**config.mk**
```make
export PLATFORM = ihp-sg13g2
export DESIGN_NAME = mux_nt1_pipe
export DESIGN_NICKNAME = d
export VERILOG_FILES = /design/src/rtl/mux_pkg.sv /design/src/rtl/mux_nt1_comb.sv /design/src/rtl/mux_nt1_pipe.sv
export SDC_FILE = /design/constraint.sdc
export NUM_CORES = 1
export LEC_CHECK = 0
export BUFFER_PORTS_ARGS = -buffer_cell sg13g2_buf_2
export CAP_MARGIN = 20
export CORE_AREA = 20 20 141 144
export CTS_CLUSTER_DIAMETER = 100
export DETAILED_ROUTE_END_ITERATION = 10
export DIE_AREA = 0 0 161 164
export PLACE_DENSITY = 0.87
export REMOVE_ABC_BUFFERS = 1
export SYNTH_ARGS = -nofsm -noshare
export SYNTH_HDL_FRONTEND = slang
export SYNTH_SLANG_ARGS = --single-unit
```
**constraint.sdc**
```tcl
create_clock -name clk -period 3.9 [get_ports clk]
set_input_delay 0.39 -clock clk [delete_from_list [all_inputs] [get_ports clk]]
set_output_delay 0.39 -clock clk [all_outputs]
set_load 0.05 [all_outputs]
```
**src/rtl/mux_pkg.sv**
```systemverilog
// Shared types and limits for the N:1 pipelined selector.
package mux_pkg;

  localparam int MUX_N_MAX = 16;

  typedef enum logic [1:0] {
    EMPTY = 2'b00,
    ONE   = 2'b01,
    TWO   = 2'b10
  } state_t;

endpackage

```
**src/rtl/mux_nt1_comb.sv**
```systemverilog
// Combinational N:1 channel selector; selects outside 0..N-1 yield zero.
module mux_nt1_comb #(
  parameter int WIDTH = 32,
  parameter int N     = 4,
  localparam int SEL_W = $clog2(N)
) (
  input  logic [SEL_W-1:0]   s,
  input  logic [N*WIDTH-1:0] I,
  output logic [WIDTH-1:0]   sel
);

  always_comb begin
    sel = '0;
    for (int k = 0; k < N; k++) begin
      if (32'(s) == k) sel = I[k*WIDTH +: WIDTH];
    end
  end

endmodule

```
**src/rtl/mux_nt1_pipe.sv**
```systemverilog
// N:1 selector with a two-entry skid buffer behind a valid/ready handshake.
// Optional sticky out-of-range flag enabled by defining MUX_SEL_ERR_EN.
module mux_nt1_pipe
  import mux_pkg::*;
#(
  parameter int WIDTH = 32,
  parameter int N     = 4,
  localparam int SEL_W = $clog2(N)
) (
  input  logic               clk,
  input  logic               rst,
  input  logic [SEL_W-1:0]   s,
  input  logic [N*WIDTH-1:0] I,
  input  logic               in_valid,
  output logic               in_ready,
  output logic [WIDTH-1:0]   out,
  output logic               out_valid,
  input  logic               out_ready
`ifdef MUX_SEL_ERR_EN
  ,
  output logic               sel_err,
  input  logic               err_clr
`endif
);

  if (N < 2 || N > MUX_N_MAX) begin : g_bad_n
    $error("mux_nt1_pipe: N out of supported range");
  end

  state_t             r_state;
  logic [WIDTH-1:0]   r_out;
  logic               r_out_valid;
  logic [WIDTH-1:0]   r_skid_d;
  logic               r_skid_v;
  logic [WIDTH-1:0]   w_sel;
  logic               w_acc;
  logic               w_con;

  mux_nt1_comb #(.WIDTH(WIDTH), .N(N)) u_comb (
    .s   (s),
    .I   (I),
    .sel (w_sel)
  );

  // in_ready comes straight from the skid flop so out_ready never reaches upstream
  assign in_ready  = ~r_skid_v;
  assign out       = r_out;
  assign out_valid = r_out_valid;
  assign w_acc     = in_valid & ~r_skid_v;
  assign w_con     = r_out_valid & out_ready;

  always_ff @(posedge clk or posedge rst) begin
    if (rst) begin
      r_state     <= EMPTY;
      r_out       <= '0;
      r_out_valid <= 1'b0;
      r_skid_d    <= '0;
      r_skid_v    <= 1'b0;
    end else begin
      case (r_state)
        EMPTY: begin
          if (w_acc) begin
            r_state     <= ONE;
            r_out       <= w_sel;
            r_out_valid <= 1'b1;
          end
        end
        ONE: begin
          if (w_acc && w_con) begin
            r_out <= w_sel;
          end else if (w_acc) begin
            r_state  <= TWO;
            r_skid_d <= w_sel;
            r_skid_v <= 1'b1;
          end else if (w_con) begin
            r_state     <= EMPTY;
            r_out_valid <= 1'b0;
          end
        end
        TWO: begin
          if (w_con) begin
            r_state  <= ONE;
            r_out    <= r_skid_d;
            r_skid_v <= 1'b0;
          end
        end
        default: begin
          r_state     <= EMPTY;
          r_out_valid <= 1'b0;
          r_skid_v    <= 1'b0;
        end
      endcase
    end
  end

`ifdef MUX_SEL_ERR_EN
  logic r_sel_err;
  logic w_oor;

  assign w_oor   = (32'(s) >= N);
  assign sel_err = r_sel_err;

  // a new error wins over a clear arriving in the same cycle
  always_ff @(posedge clk or posedge rst) begin
    if (rst)                 r_sel_err <= 1'b0;
    else if (w_acc && w_oor) r_sel_err <= 1'b1;
    else if (err_clr)        r_sel_err <= 1'b0;
  end
`endif

endmodule

```
==> run metrics, run 1 <==
RSZ-0062 raised after global routing=no; Fin Setup TNS=0 ns; startpoint types=flip-flop; Via Count=approximately 4.3k; tap cells=0; commonest cells after routing, fill and taps aside=167 x buf_2, 68 x dfrbpq_1, 67 x o21ai_1, 65 x nor2b_1; Metal4 WL=483 um; vias in the first global route=4331; Max Fanout on Critical Path=8; width of the die=161 um; reg2reg setup slack=~2.3 ns; Pwr per Cell Area=261 mW/mm^2; CP required=roughly 4 ns; Max transition margin=89.1%; 1st-pass router iterations=4; Hold Path Origin=out_ready; WL/cell=27.0 um; Hold Crit Class=input port to flip-flop; clk_skew=0.00374 ns; run status=complete, but fails checks; Core Box Area=about 0.015 mm^2; Routed Antenna Nets=0; post-CTS setup buffers=0; root buffer cell=buf_4; Yosys cell types=24; Vert. Die Dim=about 160 um; Switch Pwr=0.000715 W; Post-CTS Resized=0; hold endpoint=out_valid; reg2reg end=out[22]; Synth-to-Final Area Change=22.2%; Internal=between 0.0015 and 0.002 W; DR WL Metal3=a little under 8 mm; GRT Util Overall=under 10%; Setup CP Type=flip-flop to flip-flop; Leak Pwr=between 300 and 400 nW; CTS Hold Bufs=0; hold slack=0.298 ns; pre-CTS setup slack=1.96 ns; TritonCTS Buffers=17; logic gate share of total power=27.4%; Final Hold Fails=0; Seq pwr share=52.6%; CP Cell Sequence=nand2_1, nor3_1, a21o_2, buf_1, buf_1, mux2_1; FF+latch count, synth=68; fin crit period=1.63 ns; Non-Filler Instances=708; failing checks=max-fanout violations; first-pass GRT wire length=29.2 mm; initial drt markers=226; Via density=6.03; cell count after placement=679; Mapped Area=around 0.0081 mm^2; fin worst setup slack=2.27 ns; initial antenna violation count=0; Worst-Margin Slew=0.274 ns; # H-tree levels=4; Max-cap violations=0; proportion of layout cells with a drive suffix above 1=around 27%; TritonCTS clock tree=done; max-fanout violation count=1; post-synthesis sequential area ratio=41.3%; fin crit share=between 40% and 50%; synthesized area per cell=between 15 and 20 um^2; CP most frequent cell=buf_1; FP Rows=32; Peak Freq=0.613 GHz; Longest Clk Path Bufs=2; n_diodes=0; Crit-path slowest cell=buf_1; Worst path max stage delay=0.30 ns; Reg clk slew, reported paths=0.03 ns; Max VDD drop=3.99 mV; clock share of power=20.0%; GPL Wtd Cong=0.592; Synth warnings=1; Initial Utilization=between 50% and 60%; Ports=168; Slew Viols, Final=0; commonest non-fill, non-tap cell in the layout=buf_2; Total Power=0.00258 W; final setup vio count=0; DRT Wirelength=roughly 19 mm; Cells after Synth=490; largest net degree at the start of global routing=17; Sw Share=27.8%; hpwl dp=~16 mm; clock latency on the worst-skew pair=0.33 ns; Critical Path Sink Type=flip-flop; final net count=832; fill count=711; Reg2Reg Depth=6; Clock Sinks=68; worst r2r src=out_valid; worst hold stages=3; Metal2 wire length=10.7 mm; arrival time worst endpoint=1.84 ns; Residual DRC=0; Port Buffers=167; die area=~0.026 mm^2; overflow left after global routing=0
## power by group through the flow
| stage | clock network, W | logic, W | registers [W] |
|---|---|---|---|
| 3_5_place_dp | 0 | 0.000710 | 0.00136 |
| 4_1_cts | 0.000523 | 0.000713 | 0.00136 |
| 5_1_grt | 0.000548 | 0.000747 | 0.00137 |
| 2_1_floorplan | 0 | 0.000197 | 0.00161 |
| 3_3_place_gp | 0 | 0.000695 | 0.00136 |
| 6_report | 0.000516 | 0.000706 | 0.00135 |
## worst max-delay path: cells and delay by family, from the launching register on
family | cells | cell delay, ns
and+or+nand+nor | 2 | 0.33
AOI/OAI and AO/OA | 1 | 0.17
muxes | 1 | 0.23
DFF | 1 | 0.22
buffers and inverters | 2 | 0.57
## final cells by class
type / instances / area [um^2] / share of cell area, %
Timing Repair Buffer: 231 / 1980 / 20.1
Inverter: 4 / 21.8 / 0.221
Sequential cell: 68 / 3330 / 33.8
Clock buffer: 17 / 392 / 3.97
Clock inverter: 12 / 65.3 / 0.662
Multi-Input combinational cell: 376 / 4080 / 41.3
## stage by stage
step	instance area (um^2)	util [%]
after detailed placement	9410	64.6
after global placement	9410	64.6
after global routing	9860	67.7
after floorplan	7430	-
after CTS	9860	67.7
final	9860	67.7
## flip-flops by register name, summed over array words and instances, names as in the netlist
| register | count |
|---|---|
| out_valid | 1 |
| r_state | 2 |
| r_skid_v | 1 |
| r_skid_d | 32 |
| out | 32 |
## metal layers
layer	global-route usage, %	share of wire (%)	vias up
Metal5	0	0.089	-
Metal3	14.1	42	107
Metal4	0.106	2.5	4
Metal1	-	-	2211
Metal2	26.5	56	1949
## synthesized netlist by cell type
master,n,area share [%]
a21o_1,1,0.16
buf_2,16,1.8
nor2b_1,65,7.3
mux2_2,2,0.49
a221oi_1,32,5.8
buf_8,9,2.6
nor2_1,64,5.8
inv_1,4,0.27
mux2_1,62,14
or2_2,1,0.13
nand2b_1,3,0.34
a21o_2,1,0.18
and2_1,33,3.7
nor2_2,1,0.13
buf_1,7,0.63
buf_4,7,1.3
o21ai_1,67,7.5
nand2b_2,2,0.36
nor3_1,1,0.11
nand2_1,1,0.090
a21oi_1,35,3.9
dfrbpq_1,68,41
nand3_1,5,0.56
buf_16,3,1.7
## how the worst max path moves through the flow
stage | startpoint | end | slack [ns] | cells past startpoint
floorplan | in_valid | r_skid_d[0] | 1.90 | 4
global placement | s[0] | out[29] | 2.08 | 10
detailed placement | s[0] | out[30] | 1.96 | 10
CTS | s[0] | out[30] | 2.28 | 10
global route | out_valid | out[22] | 2.16 | 6
finish | out_valid | out[22] | 2.27 | 6
## cell families after synthesis
| group | after synthesis | share of synthesized area (%) |
|---|---|---|
| buffers and inverters | 46 | 8.27 |
| flip-flops | 68 | 41.3 |
| multiplexers | 64 | 14.4 |
| AO/OA/AOI/OAI | 136 | 17.6 |
| AND/OR/NAND/NOR | 176 | 18.5 |
Note: power is estimated with default switching activity, not from simulation.
==> run 2, diff against run 1 <==
--- a/config.mk
+++ b/config.mk
@@ -7,11 +7,11 @@
 export LEC_CHECK = 0
 export BUFFER_PORTS_ARGS = -buffer_cell sg13g2_buf_2
 export CAP_MARGIN = 20
-export CORE_AREA = 20 20 141 144
+export CORE_AREA = 20 20 153 156
 export CTS_CLUSTER_DIAMETER = 100
 export DETAILED_ROUTE_END_ITERATION = 10
-export DIE_AREA = 0 0 161 164
-export PLACE_DENSITY = 0.87
+export DIE_AREA = 0 0 173 176
+export PLACE_DENSITY = 0.76
 export REMOVE_ABC_BUFFERS = 1
 export SYNTH_ARGS = -nofsm -noshare
 export SYNTH_HDL_FRONTEND = slang
==> constraint.sdc (replaced) <==
create_clock -name clk -period 1.5 [get_ports clk]
set_input_delay 0.15 -clock clk [delete_from_list [all_inputs] [get_ports clk]]
set_output_delay 0.15 -clock clk [all_outputs]
set_load 0.05 [all_outputs]
==> run 2 against run 1 <==
Compared with the run above: the flow still finishes with violations (max-fanout violations); critical path depth fell by 1; die area rose by 15%; final cell count rose by 1.4%; combinational power rose to 2.6 times the previous value; first-iteration DRC count fell by 23%; setup slack got worse by 2.1 ns; highest routed layer is now Metal4; sequential power rose to 2.6 times the previous value.
==> run metrics, run 2 (synthesis gave the netlist of run 1 again) <==
run status=complete, but fails checks; failing checks=max-fanout violations; overflow left after global routing=0; Metal4 usage=less than 1%; Hold Crit Class=input port to flip-flop; first-pass GRT wire length=30.8 mm; pre-CTS setup slack=0.194 ns; Max-cap violations=0; max-fanout violation count=1; clock latency on the worst-skew pair=0.33 ns; width of the die=about 170 um; Longest Clk Path Bufs=2; root buffer cell=buf_4; n_diodes=0; final net count=842; Critical Path Sink Type=flip-flop; # H-tree levels=4; Routed Antenna Nets=0; Synth-to-Final Area Change=24.8%; Post-CTS Resized=0; TritonCTS Buffers=17; Clock Sinks=68; Max VDD drop=7.32 mV; Reg clk slew, reported paths=approximately 0.030 ns; GR Util Metal3=between 10% and 20%; Final Hold Fails=0; post-CTS setup buffers=0; Peak Freq=around 0.78 GHz; Vert. Die Dim=about 180 um; CP required=1.71 ns; worst hold stages=3; die area=0.0304 mm^2; DRT Wirelength=around 20 mm; GPL Wtd Cong=0.601; Slew Viols, Final=0; Initial Utilization=46.1%; CTS Hold Bufs=0; cell count after placement=about 690; fin crit share=85.8%; Residual DRC=0; Via Count=4216; final setup vio count=0; Via density=5.87; fin crit period=1.29 ns; commonest cells after routing, fill and taps aside=180 x buf_2, 68 x dfrbpq_1, 67 x o21ai_1, 65 x nor2b_1, 64 x nor2_1; Max transition margin=87.8%; Leak Pwr=532 nW; RSZ-0062 raised after global routing=no; Metal2 global-route usage=22.7%; Reg2Reg Depth=5; Port Buffers=167; arrival time worst endpoint=1.50 ns; proportion of layout cells with a drive suffix above 1=29.4%; Core Box Area=0.0175 mm^2; fin worst setup slack=approximately 0.21 ns; startpoint types=flip-flop; Setup CP Type=flip-flop to flip-flop; hpwl dp=around 17 mm; fill count=between 900 and 1k; Max Fanout on Critical Path=8; WL/cell=27.6 um; Worst-Margin Slew=between 0.3 and 0.4 ns; GRT Util Overall=between 8 and 9%; tap cells=0; clk_skew=0.00462 ns; Non-Filler Instances=718; Pwr per Cell Area=between 600 and 700 mW/mm^2; FP Rows=35; 1st-pass router iterations=4; initial antenna violation count=0; vias in the first global route=4491; Ports=168; largest net degree at the start of global routing=17; commonest non-fill, non-tap cell in the layout=buf_2; TritonCTS clock tree=done; initial drt markers=between 150 and 200; grt peak-use layer=Metal2
-- run 2: cell types whose count changed in the layout (fill, tap and decap cells not counted) --
cell	delta
buf_1	-10
buf_2	+13
buf_8	+7
-- run 2: worst max-delay path: stages, from the launching register on --
cell,delay (ns)
dfrbpq_1,0.21
nand2b_2,0.13
nor2b_1,0.29
buf_1,0.26
a221oi_1,0.13
mux2_1,0.15
-- run 2: where the power goes --
group | internal [W] | switching (W) | total [W]
Clock | 0.000827 | 0.000520 | 0.00135
Combinational | 0.000726 | 0.00113 | 0.00186
Sequential | 0.00330 | 0.000220 | 0.00352
Total | 0.00486 | 0.00187 | 0.00673
-- run 2: final timing paths --
path | end | slack, ns | start
worst max-delay path | out[19] | 0.21 | r_state[0]
worst min-delay path | out_valid | 0.04 | out_ready
worst max register to register | out[19] | 0.21 | r_state[0]
worst min register to register | out[4] | 0.32 | out[4]
max in group asynchronous | out[14] | 0.94 | rst
min in group asynchronous | out[21] | 0.22 | rst
-- run 2: layer usage --
metal   vias to the layer above  wire length, um
Metal5                        -                0
Metal4                        0              586
Metal3                      106             8610
Metal2                     1886            10600
Metal1                     2224                -
-- run 2: final cells by class --
cell class                      instances  area, um^2  area share [%]
Sequential cell                        68        3330            33.1
Multi-Input combinational cell        376        4080            40.4
Timing Repair Buffer                  241        2190            21.7
Inverter                                4        21.8           0.216
Clock inverter                         12        65.3           0.648
Clock buffer                           17         392            3.89
-- run 2: metrics by stage --
step | instance area [um^2] | power [W] | hold WS [ns] | setup TNS (ns) | utilization (%)
global placement | 9620 | 0.00537 | 0.304 | 0 | 54.9
detailed placement | 9620 | 0.00542 | 0.310 | 0 | 54.9
global route | 10100 | 0.00698 | 0.0374 | 0 | 57.5
CTS | 10100 | 0.00678 | 0.0273 | 0 | 57.5
floorplan | 7430 | 0.00469 | 0.288 | -21.26 | -
finish | 10100 | 0.00673 | 0.0410 | 0 | 57.5
==> run 3, diff against run 2 <==
--- a/config.mk
+++ b/config.mk
@@ -12,7 +12,6 @@
 export DETAILED_ROUTE_END_ITERATION = 10
 export DIE_AREA = 0 0 173 176
 export PLACE_DENSITY = 0.76
-export REMOVE_ABC_BUFFERS = 1
 export SYNTH_ARGS = -nofsm -noshare
 export SYNTH_HDL_FRONTEND = slang
 export SYNTH_SLANG_ARGS = --single-unit
==> run 3 against run 2 <==
Compared with the run above: the run still ends with max-fanout violations unresolved; count of clock-buffer cells in the layout did not move; sequential power barely moved; utilization fell by 0.31 points; non-clock buffer count rose by 5; critical path depth rose by 1; clock power barely moved; first-iteration DRC count rose by 43%; critical endpoint is now out[8]; highest routed layer is now Metal5.
==> run metrics, run 3 (synthesis gave the netlist of run 1 again) <==
initial drt markers=249; Routed Antenna Nets=0; initial antenna violation count=0; Clock Sinks=68; hold slack=0.0472 ns; n_diodes=0; commonest non-fill, non-tap cell in the layout=buf_2; RSZ-0062 raised after global routing=no; clock latency on the worst-skew pair=about 0.34 ns; Reg clk slew, reported paths=0.03 ns; DR WL Metal3=9.74 mm; Leak Pwr=533 nW; # H-tree levels=4; width of the die=173 um; startpoint types=flip-flop; failing checks=max-fanout violations; overflow left after global routing=0; TritonCTS clock tree=done; GPL Wtd Cong=0.600; Peak Freq=0.751 GHz; WL/cell=~28 um; CP required=1.72 ns; Critical Path Sink Type=flip-flop; Max-cap violations=0; Via Count=4216; 1st-pass router iterations=4; Hold Crit Class=input port to flip-flop; Vert. Die Dim=176 um; Port Buffers=167; Metal4 WL=approximately 250 um; fin crit period=1.33 ns; post-CTS setup buffers=0; final net count=around 850; Initial Utilization=between 40% and 50%; fill count=966; Final Hold Fails=0; Setup CP Type=flip-flop to flip-flop; Pwr per Cell Area=672 mW/mm^2; vias in the first global route=roughly 4.6k; Longest Clk Path Bufs=2; Slew Viols, Final=0; Max VDD drop=between 10 and 15 mV; root buffer cell=buf_4; post-synth net total=624; final core occ=a little under three fifths; CTS Hold Bufs=0; tap cells=0; final setup vio count=0; commonest cells after routing, fill and taps aside=174 x buf_2, 70 x buf_1, 68 x dfrbpq_1, 67 x o21ai_1, 65 x nor2b_1; Ports=around 170; TritonCTS Buffers=17; Max transition margin=90.2%; Core Box Area=0.0175 mm^2; Fin Setup TNS=0 ns; Via density=5.83; Post-CTS Resized=0; Synth-to-Final Area Change=24.1%; Worst-Margin Slew=0.247 ns; DRT Wirelength=roughly 20 mm; arrival time worst endpoint=1.55 ns; largest net degree at the start of global routing=17; register area=0.00333 mm^2; fin crit share=88.8%; die area=0.0304 mm^2; GRT Util Overall=8.88%; hpwl dp=about 17 mm; first-pass GRT wire length=30.6 mm; FP Rows=35; Residual DRC=0; run status=complete, but fails checks; proportion of layout cells with a drive suffix above 1=between 20% and 30%; Max Fanout on Critical Path=8; footprint of the multi-input gates=between 0.004 and 0.005 mm^2; Metal2 wire length=9.96 mm; max-fanout violation count=1; clk_skew=0.00628 ns
-- run 3: changes by cell type in the layout (fill, tap and decap cells not counted), sizes merged --
cell  previous run  this run
buf            258       263
-- run 3: worst max-delay path: stages (launching register included) --
cell and delay, ns:
dfrbpq_1 0.18, nand2b_2 0.16, o21ai_1 0.17, a21o_2 0.21, buf_2 0.14, buf_2 0.17
mux2_1 0.19
-- run 3: area by class of cell --
| class | instances | area share [%] |
|---|---|---|
| clock buffers | 17 | 3.91 |
| clock inverters | 12 | 0.652 |
| inverters | 4 | 0.235 |
| multi-input cells | 376 | 40.7 |
| flip-flops and latches | 68 | 33.2 |
| repair buffers | 246 | 21.3 |
-- run 3: final timing paths --
check                      startpoint            to  slack, ns  cells past startpoint
max                          r_skid_v        out[8]       0.17                      6
min                         out_ready     out_valid       0.05                      3
max reg2reg                  r_skid_v        out[8]       0.17                      6
min reg2reg                   out[23]       out[23]       0.32                      1
max in group asynchronous         rst  r_skid_d[28]       0.98                      4
min in group asynchronous         rst  r_skid_d[13]       0.06                      2
-- run 3: through the flow --
stage | worst slack, ns | std cells | cell area, um^2 | power [W]
6_report | 0.168 | 723 | 10000 | 0.00673
4_1_cts | 0.182 | 723 | 10000 | 0.00678
2_1_floorplan | 0.324 | 490 | 8080 | 0.00475
3_3_place_gp | 0.272 | 694 | 9560 | 0.00538
5_1_grt | 0.0736 | 723 | 10000 | 0.00698
3_5_place_dp | 0.182 | 694 | 9560 | 0.00543
-- run 3: layer usage --
metal	GRT usage (%)	part of all wire, %
Metal2	21.0	50
Metal4	0	1.2
Metal3	15.2	49
Metal5	0	0.015
-- run 3: where the power goes --
group	switching [W]	total [W]	internal, W
clock	0.000524	0.00135	0.000828
combinational	0.00114	0.00185	0.000718
sequential	0.000225	0.00353	0.00330
total	0.00189	0.00673	0.00485
